--- config.mk ---
export PLATFORM = ihp-sg13g2
export DESIGN_NAME = fetch_control_flat
export DESIGN_NICKNAME = d
export VERILOG_FILES = /design/src/rtl/fetch_pkg.sv /design/src/rtl/fetch_control_if.sv /design/src/rtl/stall_watchdog.sv /design/src/rtl/fetch_control.sv /design/src/flat_wrapper.sv
export SDC_FILE = /design/constraint.sdc
export NUM_CORES = 1
export LEC_CHECK = 0
export BUFFER_PORTS_ARGS = -buffer_cell sg13g2_buf_2
export CELL_PAD_IN_SITES_DETAIL_PLACEMENT = 0
export CELL_PAD_IN_SITES_GLOBAL_PLACEMENT = 1
export CORE_MARGIN = 17
export CORE_UTILIZATION = 38
export DETAILED_ROUTE_END_ITERATION = 7
export GPL_TIMING_DRIVEN = 0
export PLACE_DENSITY_LB_ADDON = 0.12
export SLEW_MARGIN = 20
export SYNTH_ARGS = -nofsm -noshare
export SYNTH_HDL_FRONTEND = slang
export SYNTH_SLANG_ARGS = --single-unit
export TNS_END_PERCENT = 10
--- constraint.sdc ---
create_clock -name clock -period 1.5 [get_ports clock]
set_input_delay 0.3 -clock clock [delete_from_list [all_inputs] [get_ports clock]]
set_output_delay 0.3 -clock clock [all_outputs]
set_load 0.05 [all_outputs]
--- src/rtl/fetch_pkg.sv ---
// ============================================================================
// fetch_pkg: shared state encoding and PC-source select codes for fetch_control
// Revision: 1.0
// ============================================================================
`default_nettype none

package fetch_pkg;

  typedef enum logic [2:0] {
    ST_WARMUP = 3'd0,
    ST_RUN    = 3'd1,
    ST_FLUSH  = 3'd2,
    ST_HALT   = 3'd3
  } fetch_state_e;

  localparam logic [1:0]  PC_SEL_SEQ = 2'b00;
  localparam logic [1:0]  PC_SEL_BR  = 2'b01;
  localparam logic [1:0]  PC_SEL_JMP = 2'b10;
  localparam logic [31:0] NOP_WORD   = 32'h0000_0000;

endpackage

`default_nettype wire

--- src/rtl/fetch_control_if.sv ---
// ============================================================================
// fetch_control_if: request inputs (decode/EX) and fetch-datapath control outputs
// Revision: 1.0
// ============================================================================
`default_nettype none

interface fetch_control_if #(
  parameter int PC_W  = 11,
  parameter int CNT_W = 16
);

  logic            stall_req;
  logic            branch_taken;
  logic [PC_W-1:0] branch_target;
  logic            jump_req;
  logic [PC_W-1:0] jump_target;
  logic            halt_det;
  logic            resume;
  logic            step;

  logic             pc_we;
  logic             ifid_we;
  logic             ifid_flush;
  logic [1:0]       pc_sel;
  logic [PC_W-1:0]  redirect_pc;
  logic [2:0]       state_o;
  logic [CNT_W-1:0] stall_count;
  logic             wdog_err;

  // Requester side (decode / EX / debug)
  modport master (
    output stall_req, branch_taken, branch_target, jump_req, jump_target,
           halt_det, resume, step,
    input  pc_we, ifid_we, ifid_flush, pc_sel, redirect_pc, state_o,
           stall_count, wdog_err
  );

  // Sequencer side
  modport slave (
    input  stall_req, branch_taken, branch_target, jump_req, jump_target,
           halt_det, resume, step,
    output pc_we, ifid_we, ifid_flush, pc_sel, redirect_pc, state_o,
           stall_count, wdog_err
  );

endinterface

`default_nettype wire

--- src/rtl/stall_watchdog.sv ---
// ============================================================================
// stall_watchdog: consecutive-stall run length, saturating total, sticky trip flag
// Revision: 1.0
// ============================================================================
`default_nettype none

module stall_watchdog #(
  parameter int STALL_TIMEOUT = 64,
  parameter int CNT_W         = 16
) (
  input  logic             clock,
  input  logic             reset_n,
  input  logic             stall_cycle,
  output logic             at_limit,
  output logic [CNT_W-1:0] stall_count,
  output logic             wdog_err
);

  localparam int              RUN_W     = $clog2(STALL_TIMEOUT);
  localparam logic [RUN_W-1:0] RUN_LIMIT = RUN_W'(STALL_TIMEOUT - 1);

  logic [RUN_W-1:0] run_len_q, run_len_d;
  logic [CNT_W-1:0] stall_count_q, stall_count_d;
  logic             wdog_err_q, wdog_err_d;

  // at_limit depends on state only, so the parent can combine it with its
  // own stall decision without a combinational loop through this block.
  assign at_limit = (run_len_q == RUN_LIMIT);

  always_comb begin
    run_len_d     = '0;
    stall_count_d = stall_count_q;
    wdog_err_d    = wdog_err_q;
    if (stall_cycle) begin
      if (!at_limit) begin
        run_len_d = run_len_q + 1'b1;
      end
      if (stall_count_q != '1) begin
        stall_count_d = stall_count_q + 1'b1;
      end
      if (at_limit) begin
        wdog_err_d = 1'b1;
      end
    end
  end

  always_ff @(posedge clock or negedge reset_n) begin
    if (!reset_n) begin
      run_len_q     <= '0;
      stall_count_q <= '0;
      wdog_err_q    <= 1'b0;
    end else begin
      run_len_q     <= run_len_d;
      stall_count_q <= stall_count_d;
      wdog_err_q    <= wdog_err_d;
    end
  end

  assign stall_count = stall_count_q;
  assign wdog_err    = wdog_err_q;

endmodule

`default_nettype wire

--- src/rtl/fetch_control.sv ---
// ============================================================================
// fetch_control: instruction-fetch sequencer (warm-up, redirect/flush, stall, halt)
// Optional: FETCH_STEP_EN enables single-step fetch while halted.  Revision: 1.0
// ============================================================================
`default_nettype none

module fetch_control
  import fetch_pkg::*;
#(
  parameter int PC_W          = 11,
  parameter int WARMUP_CYCLES = 2,
  parameter int FLUSH_CYCLES  = 1,
  parameter int STALL_TIMEOUT = 64,
  parameter int CNT_W         = 16
) (
  input  logic          clock,
  input  logic          reset_n,
  fetch_control_if.slave bus
);

  localparam int WARM_W  = (WARMUP_CYCLES > 1) ? $clog2(WARMUP_CYCLES) : 1;
  localparam int FLUSH_W = (FLUSH_CYCLES > 1) ? $clog2(FLUSH_CYCLES) : 1;
  localparam logic [WARM_W-1:0]  WARM_LAST  = WARM_W'(WARMUP_CYCLES - 1);
  localparam logic [FLUSH_W-1:0] FLUSH_LAST = FLUSH_W'(FLUSH_CYCLES - 1);

  fetch_state_e      state_q, state_d;
  logic [WARM_W-1:0]  warm_cnt_q, warm_cnt_d;
  logic [FLUSH_W-1:0] flush_cnt_q, flush_cnt_d;

  logic            pc_we, ifid_we, ifid_flush, stall_cycle, at_limit;
  logic [1:0]      pc_sel;
  logic [PC_W-1:0] redirect_pc;

  always_comb begin
    state_d     = state_q;
    warm_cnt_d  = warm_cnt_q;
    flush_cnt_d = flush_cnt_q;
    pc_we       = 1'b0;
    ifid_we     = 1'b0;
    ifid_flush  = 1'b1;
    pc_sel      = PC_SEL_SEQ;
    redirect_pc = '0;
    stall_cycle = 1'b0;

    unique case (state_q)
      ST_WARMUP: begin
        if (warm_cnt_q == WARM_LAST) begin
          state_d = ST_RUN;
        end else begin
          warm_cnt_d = warm_cnt_q + 1'b1;
        end
      end

      ST_RUN: begin
        if (bus.branch_taken || bus.jump_req) begin
          // The redirect cycle itself is the first flush cycle.
          pc_we       = 1'b1;
          ifid_we     = 1'b1;
          pc_sel      = bus.branch_taken ? PC_SEL_BR : PC_SEL_JMP;
          redirect_pc = bus.branch_taken ? bus.branch_target : bus.jump_target;
          if (FLUSH_CYCLES > 1) begin
            state_d     = ST_FLUSH;
            flush_cnt_d = FLUSH_W'(1);
          end
        end else if (bus.stall_req) begin
          ifid_flush  = 1'b0;
          stall_cycle = 1'b1;
          if (at_limit) begin
            state_d = ST_HALT;
          end
        end else if (bus.halt_det) begin
          ifid_we = 1'b1;
          state_d = ST_HALT;
        end else begin
          pc_we      = 1'b1;
          ifid_we    = 1'b1;
          ifid_flush = 1'b0;
        end
      end

      ST_FLUSH: begin
        pc_we   = 1'b1;
        ifid_we = 1'b1;
        if (bus.branch_taken) begin
          pc_sel      = PC_SEL_BR;
          redirect_pc = bus.branch_target;
          flush_cnt_d = FLUSH_W'(1);
        end else if (flush_cnt_q == FLUSH_LAST) begin
          state_d = ST_RUN;
        end else begin
          flush_cnt_d = flush_cnt_q + 1'b1;
        end
      end

      ST_HALT: begin
        if (bus.resume) begin
          state_d = ST_RUN;
`ifdef FETCH_STEP_EN
        end else if (bus.step) begin
          pc_we      = 1'b1;
          ifid_we    = 1'b1;
          ifid_flush = 1'b0;
`endif
        end
      end

      default: state_d = ST_WARMUP;
    endcase
  end

`ifndef FETCH_STEP_EN
  logic step_unused;
  assign step_unused = bus.step;
`endif

  always_ff @(posedge clock or negedge reset_n) begin
    if (!reset_n) begin
      state_q     <= ST_WARMUP;
      warm_cnt_q  <= '0;
      flush_cnt_q <= '0;
    end else begin
      state_q     <= state_d;
      warm_cnt_q  <= warm_cnt_d;
      flush_cnt_q <= flush_cnt_d;
    end
  end

  stall_watchdog #(
    .STALL_TIMEOUT (STALL_TIMEOUT),
    .CNT_W         (CNT_W)
  ) u_stall_watchdog (
    .clock       (clock),
    .reset_n     (reset_n),
    .stall_cycle (stall_cycle),
    .at_limit    (at_limit),
    .stall_count (bus.stall_count),
    .wdog_err    (bus.wdog_err)
  );

  assign bus.pc_we       = pc_we;
  assign bus.ifid_we     = ifid_we;
  assign bus.ifid_flush  = ifid_flush;
  assign bus.pc_sel      = pc_sel;
  assign bus.redirect_pc = redirect_pc;
  assign bus.state_o     = state_q;

endmodule

`default_nettype wire

--- src/flat_wrapper.sv ---
// flat-port wrapper written by rule: the top's interface ports become plain ports
module fetch_control_flat import fetch_pkg::*;
#(
  parameter int PC_W          = 11,
  parameter int WARMUP_CYCLES = 2,
  parameter int FLUSH_CYCLES  = 1,
  parameter int STALL_TIMEOUT = 64,
  parameter int CNT_W         = 16
)
  (clock, reset_n, bus_stall_req, bus_branch_taken, bus_branch_target, bus_jump_req, bus_jump_target, bus_halt_det, bus_resume, bus_step, bus_pc_we, bus_ifid_we, bus_ifid_flush, bus_pc_sel, bus_redirect_pc, bus_state_o, bus_stall_count, bus_wdog_err);
  fetch_control_if #(.PC_W(PC_W), .CNT_W(CNT_W)) bus_i ();
  input  logic clock;
  input  logic reset_n;
  input wire logic [$bits(bus_i.stall_req)-1:0] bus_stall_req;
  input wire logic [$bits(bus_i.branch_taken)-1:0] bus_branch_taken;
  input wire logic [$bits(bus_i.branch_target)-1:0] bus_branch_target;
  input wire logic [$bits(bus_i.jump_req)-1:0] bus_jump_req;
  input wire logic [$bits(bus_i.jump_target)-1:0] bus_jump_target;
  input wire logic [$bits(bus_i.halt_det)-1:0] bus_halt_det;
  input wire logic [$bits(bus_i.resume)-1:0] bus_resume;
  input wire logic [$bits(bus_i.step)-1:0] bus_step;
  output wire logic [$bits(bus_i.pc_we)-1:0] bus_pc_we;
  output wire logic [$bits(bus_i.ifid_we)-1:0] bus_ifid_we;
  output wire logic [$bits(bus_i.ifid_flush)-1:0] bus_ifid_flush;
  output wire logic [$bits(bus_i.pc_sel)-1:0] bus_pc_sel;
  output wire logic [$bits(bus_i.redirect_pc)-1:0] bus_redirect_pc;
  output wire logic [$bits(bus_i.state_o)-1:0] bus_state_o;
  output wire logic [$bits(bus_i.stall_count)-1:0] bus_stall_count;
  output wire logic [$bits(bus_i.wdog_err)-1:0] bus_wdog_err;
  assign bus_i.stall_req = bus_stall_req;
  assign bus_i.branch_taken = bus_branch_taken;
  assign bus_i.branch_target = bus_branch_target;
  assign bus_i.jump_req = bus_jump_req;
  assign bus_i.jump_target = bus_jump_target;
  assign bus_i.halt_det = bus_halt_det;
  assign bus_i.resume = bus_resume;
  assign bus_i.step = bus_step;
  assign bus_pc_we = bus_i.pc_we;
  assign bus_ifid_we = bus_i.ifid_we;
  assign bus_ifid_flush = bus_i.ifid_flush;
  assign bus_pc_sel = bus_i.pc_sel;
  assign bus_redirect_pc = bus_i.redirect_pc;
  assign bus_state_o = bus_i.state_o;
  assign bus_stall_count = bus_i.stall_count;
  assign bus_wdog_err = bus_i.wdog_err;
  fetch_control #(.PC_W(PC_W), .WARMUP_CYCLES(WARMUP_CYCLES), .FLUSH_CYCLES(FLUSH_CYCLES), .STALL_TIMEOUT(STALL_TIMEOUT), .CNT_W(CNT_W)) u_core (.clock(clock), .reset_n(reset_n), .bus(bus_i));
endmodule
; Word level (Yosys, flattened, before mapping)
; Cells that the tools add are included.
[totals]
out_inout_bits = 36
regBits = 28
in_bits = 30
romBits = 0
mem_count = 0
latch_bits = 0
mem_bits_rw = 0
wordCells = 63
[classes]
n_lt_le_gt_ge = 0
muxes = 36
multipliers = 0
reduce_logical = 5
n_eq_ne = 12
bitwise = 0
shifts = 0
div_mod_pow = 0
addsub = 4
[op_table]
columns = cell, count
row1 = two-way mux 11 bit, 3
row2 = two-way mux 3 bit, 8
row3 = one-hot mux 11 bit (2 select lines), 1
row4 = adder 16 x 1 -> 16 bit (second input constant), 1
row5 = two-way mux 1 bit, 16
row6 = != test 16 bit (second input constant), 1
row7 = two-way mux 6 bit, 2
row8 = one-hot mux 3 bit (4 select lines), 1
row9 = != test 2 bit (second input constant), 4
row10 = AND reduction 7 bit, 1
row11 = adder 6 x 1 -> 6 bit (second input constant), 1
row12 = equality test 3 x 2 -> 1 bit (second input constant), 2
row13 = equality test 6 bit (second input constant), 1
row14 = != test 3 bit (second input constant), 2
row15 = two-way mux 2 bit, 2
row16 = one-hot mux 1 bit (2 select lines), 2
row17 = one-hot mux 2 bit (2 select lines), 1
row18 = AND reduction 2 bit, 2
row19 = equality test 3 x 1 -> 1 bit (second input constant), 1
row20 = zero test 3 bit, 1
row21 = adder 1 bit (second input constant), 2
row22 = != test 2 x 1 -> 1 bit (second input constant), 1
row23 = logical OR 1 bit, 1

; Logic depth before layout (Yosys ltp)
; Gate-level depths: netlist of the first run.
[logic_depth]
word_depth = 5
depth_mapped = 7
ltp_nobuf = 5

; Modules after synthesis
; A second synthesis of the first run with hierarchy kept.
[hier_totals]
hier_cells = 175
area_unflattened_um2 = 2768.8
[modules_own_cells]
columns = mod, area_each_um2, seq_area_each_um2, cells_per_inst, instances
row1 = stall_watchdog, 1928.7, 1126.7, 103, 1
row2 = fetch_control, 840.1, 196.0, 72, 1

; Least setup slack after synthesis of the first run
; OpenSTA, ideal clock, no wires.
[synth_timing]
path_kind = flip-flop to output port
from = register u_core.state_q[1] (netlist: u_core.bus.state_o[1])
to = output port bus_redirect_pc[3]
path_buffers = 1
arrival_time_ns = 1.139
path_stages_with_launch = 5
setup_slack_ns = 0.061
path_cell_list = dfrbpq_1 nor2b_1 buf_1 nand3_1 o21ai_1
[synth_via]
elab_chain_cells = 2
[synth_rtl]
columns = item, line_no
row1 = from (decl), fetch_control.sv:26  ; fetch_state_e state_q, state_d;
row2 = from (signal assigned), fetch_control.sv:122  ; state_q <= state_d;
row3 = equality test 3 x 2 -> 1 bit or equality test 3 x 1 -> 1 bit (tied branches), fetch_control.sv:45  ; unique case (state_q)
row4 = one-hot mux 11 bit (2 select lines) (*), fetch_control.sv:45
row5 = to (decl), flat_wrapper.sv:26  ; output wire logic [$bits(bus_i.redirect_pc)-1:0] bus_redirect_pc;
; Mark *: on every way between the ends. The rest lies on a longest branch, timed or not.

; Worst setup path in the final report of the first run
[layout_timing]
from = input port bus_branch_taken
to = output port bus_redirect_pc[7]
[layout_via]
elab_chain_cells = 3
[layout_rtl]
columns = item, line_no
row1 = from (decl), flat_wrapper.sv:15  ; input wire logic [$bits(bus_i.branch_taken)-1:0] bus_branch_taken;
row2 = two-way mux 11 bit or logical OR 1 bit (tied branches), "fetch_control.sv:60, fetch_control.sv:55"
row3 = two-way mux 11 bit, fetch_control.sv:55  ; if (bus.branch_taken || bus.jump_req) begin
row4 = one-hot mux 11 bit (2 select lines) (*), fetch_control.sv:45
; Marks and branches as above.

==> out/metrics.csv, run 1 <==
stage,metric,value,unit
yosys,Synth top cells by count,"dfrbpq_1, nand3_1, o21ai_1, nor2_1, a22oi_1",
cts,CTS tree,done,
sta,Final Cycle Share,95.5,%
floorplanning,core area,6670,µm²
routing,vias post-DR,1442,
sta,Setup Viol. Count Final,0,
critical_path,CP max-delay cell,buf_4,
yosys,Compound-Gate Fraction of Synth Area,14.5,%
routing,DRT Pass-1 Iters,4,
yosys,simple logic cell fraction of the synthesized area,24.8,%
yosys,post-synthesis sequential area ratio,48.9,%
routing,ANT nets after route,0,
floorplanning,Starting Density,40.5,%
routing,Via density,5.81,
place,IO buf count,62,
layout,area delta synth->final,29.9,%
yosys,syn_area_per_cell,16.3,µm²
yosys,dominant cell type by area after synthesis,dfrbpq_1,
critical_path,Buf/Inv on CP,5,
floorplanning,FP Rows,21,
critical_path,critical path startpoint category,input port,
layout,antenna cell count,0,
routing,routed wire length,6.33,mm
routing,Metal2 wire length,3.54,mm
sta,fmax,698,MHz
yosys,most common cell in the netlist,dfrbpq_1,
critical_path,crit path cell chain,buf_8 > buf_2 > nor2b_2 > buf_2 > buf_4 > a22oi_1 > o21ai_1 > buf_4,
global_routing,Total GRT Usage,6.30,%
sta,Clock Skew,0.00299,ns
critical_path,family with the most delay on the worst path,buffers and inverters,
power_and_ir_drop,peak supply drop,4450,µV
yosys,Synth area leaders,"dfrbpq_1, nand3_1, o21ai_1",
global_routing,largest net degree at the start of global routing,9,
global_routing,gr ovfl total,0,
critical_path,CP max FO,8,
cts,Clock transition at path regs,0.05,ns
routing,Metal4 routed WL,120,µm
floorplanning,Die X,118,µm
yosys,Synth Flop Type,dfrbpq_1,
layout,Layout Nets,279,
layout,share of cells above drive strength 1,33.5,%
floorplanning,overall die height,118,µm
yosys,largest family of logic cells by synthesized area,simple AND/OR/NAND/NOR gates,
status,status,finished clean,
yosys,Cells after Synth,166,
sta,fin crit period,1.43,ns
cts,CTS sink cnt,27,
yosys,"FF+latch count, synth",27,
power_and_ir_drop,Lkg Pwr,211,nW
layout,Non-Filler Instances,248,
yosys,"Distinct cells, synth",29,
cts,H-tree depth,2,
cts,worst skew pair latency,0.19,ns
routing,Starting DRT DRC Count,118,
global_routing,initial antenna violation count,0,
cts,clock buffer depth,2,
yosys,syn nets,196,
routing,DRC,0,
cts,CTS root buf,buf_4,
yosys,Synth Cell Area,2700,µm²
sta,worst slew pin tran,0.274,ns
global_routing,global-route wire length before repair,10.1,mm
yosys,mux cell area share after synthesis,2.01,%
routing,routed length on Metal3,2.67,mm
critical_path,WP data arrival,1.13,ns
critical_path,Crit Path Class,input port to output port,
place,Placement Cell Area,3350,µm²
critical_path,Crit. End Element,output port,
hold_path,HP Class,register to register,
yosys,area share of the largest cell type after synthesis,48.9,%
sta,max-fanout violation count,0,
yosys,synthesis warning total,1,
yosys,post-synthesis xor/xnor area fraction,5.91,%
sta,worst rel slew slack,89.1,%
sta,Final Max Tran Viols,0,
critical_path,"slowest stage delay, CP",0.15,ns
power_and_ir_drop,power per cell area,481,nW/µm²
place,Placer Congestion,0.471,
floorplanning,IO Count,66,
routing,Routed wire per std cell,25.5,µm
place,placed insts,239,
sta,number of failing hold endpoints at the final stage,0,
floorplanning,full die area,14000,µm²
layout,post-route cell area,3510,µm²
critical_path,Worst EP required,1.20,ns
floorplanning,well tap count,0,
cts,TritonCTS buffer count,5,
place,Post-DP HPWL,5.19,mm
global_routing,vias in the first global route,1562,
flow_run,maxcap violations,0,
layer usage:
| metal | global-route usage (%) | share of wire, % | up-vias |
|---|---|---|---|
| Metal3 | 9.83 | 42 | 18 |
| Metal4 | 0 | 1.9 | 0 |
| Metal5 | 0 | 0 | - |
| Metal1 | - | - | 775 |
| Metal2 | 16.1 | 56 | 649 |
through the flow:
stage	setup TNS [ns]	hold slack (ns)	total power [mW]	worst slack [ns]	util [%]
2_1_floorplan	0	0.261	1.29	0.0606	-
3_3_place_gp	0	0.273	1.41	0.0900	49.0
3_5_place_dp	-0.533	0.277	1.42	-0.0898	50.2
4_1_cts	0	0.300	1.70	0.0208	52.0
5_1_grt	-0.0260	0.314	1.75	-0.0200	52.7
6_report	0	0.294	1.69	0.0677	52.7
repair_timing:
item | 4_1_cts | 5_1_grt
hold buffers | 0 | 0
setup buffers | 1 | 2
pin swaps | 0 | 1
gates resized for setup | 11 | 8
endpoints found under the setup margin | 13 | 11
report_power, final:
group          internal [mW]  switching [mW]  total [mW]
logic                  0.121           0.232       0.354
registers               1.03          0.0331        1.06
clock network          0.125           0.147       0.272
sequential cells by signal, summed over array words and instances (netlist names):
name / cells
u_core.u_stall_watchdog.stall_count: 16
u_core.u_stall_watchdog.run_len_q: 6
u_core.bus.state_o: 2
u_core.flush_cnt_q: 1
u_core.u_stall_watchdog.wdog_err: 1
u_core.warm_cnt_q: 1
logic make-up (layout without fill, tap and decap cells):
group                  after synthesis  after routing
other                                1              1
AO/OA/AOI/OAI                       40             40
buffers and inverters               11             93
XOR/XNOR                            11             11
AND/OR/NAND/NOR                     73             73
flip-flops                          27             27
multiplexers                         3              3
worst register-to-register path: cells and delay by family, from the launching register on:
kind | cells | stage delay, ns
and+or+nand+nor | 4 | 0.66
buffers and inverters | 2 | 0.25
DFF | 1 | 0.23
xor gates and xnor gates | 1 | 0.11
cell usage in the layout, fill, tap and decap left out, drive strengths merged:
| cell type | synthesis | layout |
|---|---|---|
| nand4 | 3 | 3 |
| buf | 8 | 89 |
| a22oi | 12 | 12 |
| a21oi | 10 | 10 |
| nor2b | 6 | 6 |
| xnor2 | 7 | 7 |
| and4 | 2 | 2 |
| and3 | 2 | 2 |
| xor2 | 4 | 4 |
| and2 | 6 | 6 |
| nor3 | 2 | 2 |
| nand2b | 4 | 4 |
| o21ai | 16 | 16 |
| nand3 | 17 | 17 |
| or2 | 3 | 3 |
| inv | 3 | 4 |
| nor2 | 15 | 15 |
| tielo | 1 | 1 |
| nor4 | 3 | 3 |
| nand3b | 1 | 1 |
| dfrbpq | 27 | 27 |
| mux2 | 3 | 3 |
| a21o | 2 | 2 |
| nand2 | 9 | 9 |
final cells by class:
type                            instances  area (µm²)
Fill cell                             414        3160
Sequential cell                        27        1330
Multi-Input combinational cell        127        1280
Timing Repair Buffer                   76         717
Buffer                                  8        85.3
Clock buffer                            5        72.6
Inverter                                3        16.3
Tie cell                                1        7.26
Clock inverter                          1        5.44
final timing paths:
kind / endpoint / cells past startpoint / start / slack, ns
min in group asynchronous: u_core.u_stall_watchdog.run_len_q[4] / 2 / reset_n / 0.48
min reg2reg: u_core.warm_cnt_q / 2 / u_core.warm_cnt_q / 0.29
max: bus_redirect_pc[7] / 8 / bus_branch_taken / 0.07
max reg2reg: u_core.u_stall_watchdog.stall_count[13] / 7 / u_core.bus.state_o[0] / 0.14
max in group asynchronous: u_core.u_stall_watchdog.stall_count[14] / 3 / reset_n / 0.70
min: u_core.warm_cnt_q / 2 / u_core.warm_cnt_q / 0.29
Note: power is estimated with default switching activity, not from simulation.
==> run 2, diff against run 1 <==
==> constraint.sdc (replaced) <==
create_clock -name clock -period 1.55 [get_ports clock]
set_input_delay 0.2325 -clock clock [delete_from_list [all_inputs] [get_ports clock]]
set_output_delay 0.2325 -clock clock [all_outputs]
set_load 0.05 [all_outputs]
==> out/metrics.csv, run 2 (synthesis gave the netlist of run 1 again) <==
stage,metric,value,unit,change
sta,RSZ-0062 raised after global routing,false,,
sta,setup tns final,0,ns,unchanged
sta,worst rel slew slack,89.1,%,about the same
routing,vias post-DR,1447,,+0.35%
layout,antenna cell count,0,,unchanged
sta,Final Cycle Share,91.6,%,
critical_path,CP max-delay cell,buf_2,,
layout,Fillers,413,,-0.24%
critical_path,Crit. End Element,output port,,
sta,fmax,705,MHz,
floorplanning,well tap count,0,,unchanged
floorplanning,Die X,118,µm,unchanged
power_and_ir_drop,power per cell area,471,nW/µm²,-2.1%
layout,"commonest non-fill, non-tap cells in the layout","buf_2, dfrbpq_1, buf_1",,
cts,CTS tree,done,,
cts,TritonCTS buffer count,5,,unchanged
place,Placement Cell Area,3350,µm²,unchanged
power_and_ir_drop,Sequential Power Share,63.3,%,+0.3 points
power_and_ir_drop,Clk pwr share,16.2,%,about the same
routing,ANT nets after route,0,,unchanged
critical_path,family with the most delay on the worst path,buffers and inverters,,
critical_path,Buf/Inv on CP,5,,unchanged
global_routing,vias in the first global route,1563,,+0.064%
sta,Setup Viol. Count Final,0,,unchanged
routing,DRT Pass-1 Iters,4,,unchanged
sta,fin crit period,1.42,ns,
critical_path,crit path to,bus_redirect_pc[6],,
layout,max reg flops,16,,unchanged
flow_run,maxcap violations,0,,unchanged
critical_path,"slowest stage delay, CP",0.17,ns,+0.02 ns
layout,share of cells above drive strength 1,31.0,%,-2.4 points
sta,Clock Skew,0.00315,ns,+0.000152 ns
layout,area delta synth->final,27.9,%,
hold_path,hold path cells,2,,unchanged
critical_path,R2R Path Start,u_core.bus.state_o[0],,
status,status,finished clean,,
sta,Final Max Tran Viols,0,,unchanged
global_routing,Total GRT Usage,6.23,%,-0.073 points
cts,worst skew pair latency,0.19,ns,about the same
layout,post-route cell area,3460,µm²,-1.6%
critical_path,Crit Path Class,input port to output port,,
routing,Via density,5.83,,+0.35%
cts,Clock transition at path regs,0.05,ns,about the same
critical_path,WP data arrival,1.19,ns,+0.06 ns
power_and_ir_drop,Lkg Pwr,213,nW,+1.0%
sta,hold slack,0.294,ns,+0.000430 ns
routing,Starting DRT DRC Count,116,,-1.7%
routing,routed wire length,6.31,mm,-0.27%
layout,Layout Nets,279,,unchanged
global_routing,gr ovfl total,0,,unchanged
routing,Metal4 routed WL,54,µm,-55%
hold_path,HP Class,register to register,,
routing,Metal2 wire length,3.58,mm,+0.96%
floorplanning,core area,6670,µm²,unchanged
cts,CTS root buf,buf_4,,
place,Post-DP HPWL,5.19,mm,unchanged
power_and_ir_drop,Switching Fraction,24.5,%,+0.090 points
critical_path,CP max FO,8,,unchanged
routing,routed length on Metal3,2.68,mm,+0.53%
routing,DRC,0,,unchanged
cts,H-tree depth,2,,unchanged
cts,clock buffer depth,2,,unchanged
floorplanning,Starting Density,40.5,%,unchanged
critical_path,Reg2Reg Depth,7,,unchanged
power_and_ir_drop,Internal Power,1.23,mW,-3.8%
global_routing,global-route wire length before repair,9.98,mm,-1.1%
place,Placer Congestion,0.471,,unchanged
sta,number of failing hold endpoints at the final stage,0,,unchanged
global_routing,largest net degree at the start of global routing,9,,unchanged
critical_path,critical path startpoint category,input port,,
power_and_ir_drop,Final Power,1.63,mW,-3.7%
global_routing,initial antenna violation count,0,,unchanged
floorplanning,overall die height,118,µm,unchanged
critical_path,crit path cell chain,buf_8 > buf_1 > nor2b_1 > buf_1 > buf_2 > a22oi_1 > o21ai_1 > buf_2,,
critical_path,RR Endpoint,u_core.u_stall_watchdog.stall_count[13],,
cts,CTS sink cnt,27,,unchanged
routing,Routed wire per std cell,25.4,µm,-0.27%
power_and_ir_drop,Logic pwr share,20.5,%,-0.4 points
critical_path,Worst EP required,1.32,ns,+0.12 ns
critical_path,WP depth,8,,unchanged
floorplanning,FP Rows,21,,unchanged
sta,max-fanout violation count,0,,unchanged
critical_path,R2R Setup Slk,0.19,ns,+0.05 ns
power_and_ir_drop,peak supply drop,4310,µV,-3.2%
sta,worst slew pin tran,0.274,ns,-0.00000167 ns
place,IO buf count,62,,unchanged
power_and_ir_drop,net switching power,0.399,mW,-3.3%
floorplanning,full die area,14000,µm²,unchanged
layout,"commonest non-fill, non-tap cell in the layout",buf_2,,
floorplanning,IO Count,66,,unchanged
critical_path,Worst Setup SP,bus_branch_taken,,
==> run 2: worst min-delay path by stage <==
stage,startpoint,endpoint
2_1_floorplan,u_core.warm_cnt_q,u_core.warm_cnt_q
3_3_place_gp,u_core.warm_cnt_q,u_core.warm_cnt_q
3_5_place_dp,u_core.u_stall_watchdog.wdog_err,u_core.u_stall_watchdog.wdog_err
4_1_cts,u_core.warm_cnt_q,u_core.warm_cnt_q
5_1_grt,u_core.warm_cnt_q,u_core.warm_cnt_q
6_report,u_core.warm_cnt_q,u_core.warm_cnt_q
==> run 2: timing repair <==
action | in CTS | in global routing
gates resized for setup | 1 | 4
hold buffers | 0 | 0
setup buffers | 1 | 2
setup endpoints to repair | 8 | 10
pin swaps | 0 | 1
==> run 2: stage by stage <==
| stage | utilization [%] | setup slack (ns) | instances |
|---|---|---|---|
| 2_1_floorplan | - | 0.178 | 166 |
| 3_3_place_gp | 49.0 | 0.207 | 228 |
| 3_5_place_dp | 50.2 | 0.0645 | 239 |
| 4_1_cts | 51.5 | 0.0368 | 246 |
| 5_1_grt | 51.8 | 0.0301 | 248 |
| 6_report | 51.8 | 0.131 | 248 |
==> run 2: per-layer routing <==
| metal | GRT usage (%) | share of wire, % | vias up |
|---|---|---|---|
| Metal4 | 0 | 0.86 | 0 |
| Metal2 | 15.8 | 57 | 654 |
| Metal1 | - | - | 774 |
| Metal5 | 0 | 0 | - |
| Metal3 | 9.83 | 42 | 19 |
==> run 2: power groups by stage <==
stage | Sequential (mW) | Clock (mW) | Combinational [mW]
after floorplan | 1.11 | 0 | 0.135
after global placement | 1.04 | 0 | 0.321
after detailed placement | 1.04 | 0 | 0.332
after CTS | 1.03 | 0.274 | 0.334
after global routing | 1.03 | 0.295 | 0.356
final | 1.03 | 0.264 | 0.334
==> run 2: tightest hold or removal path: stages (launching register included) <==
cell	delay, ns
dfrbpq_1	0.19
inv_1	0.03
o21ai_1	0.04
==> run 2: cell type report <==
| type | instances | area [µm²] | area share (%) |
|---|---|---|---|
| clock buffer | 5 | 72.6 | 2.10 |
| buffer | 8 | 81.6 | 2.36 |
| clock inverter | 1 | 5.44 | 0.157 |
| timing repair buffer | 76 | 668 | 19.3 |
| inverter | 3 | 16.3 | 0.472 |
| multi-input combinational | 127 | 1280 | 37.0 |
| sequential | 27 | 1330 | 38.4 |
| tie | 1 | 7.26 | 0.210 |
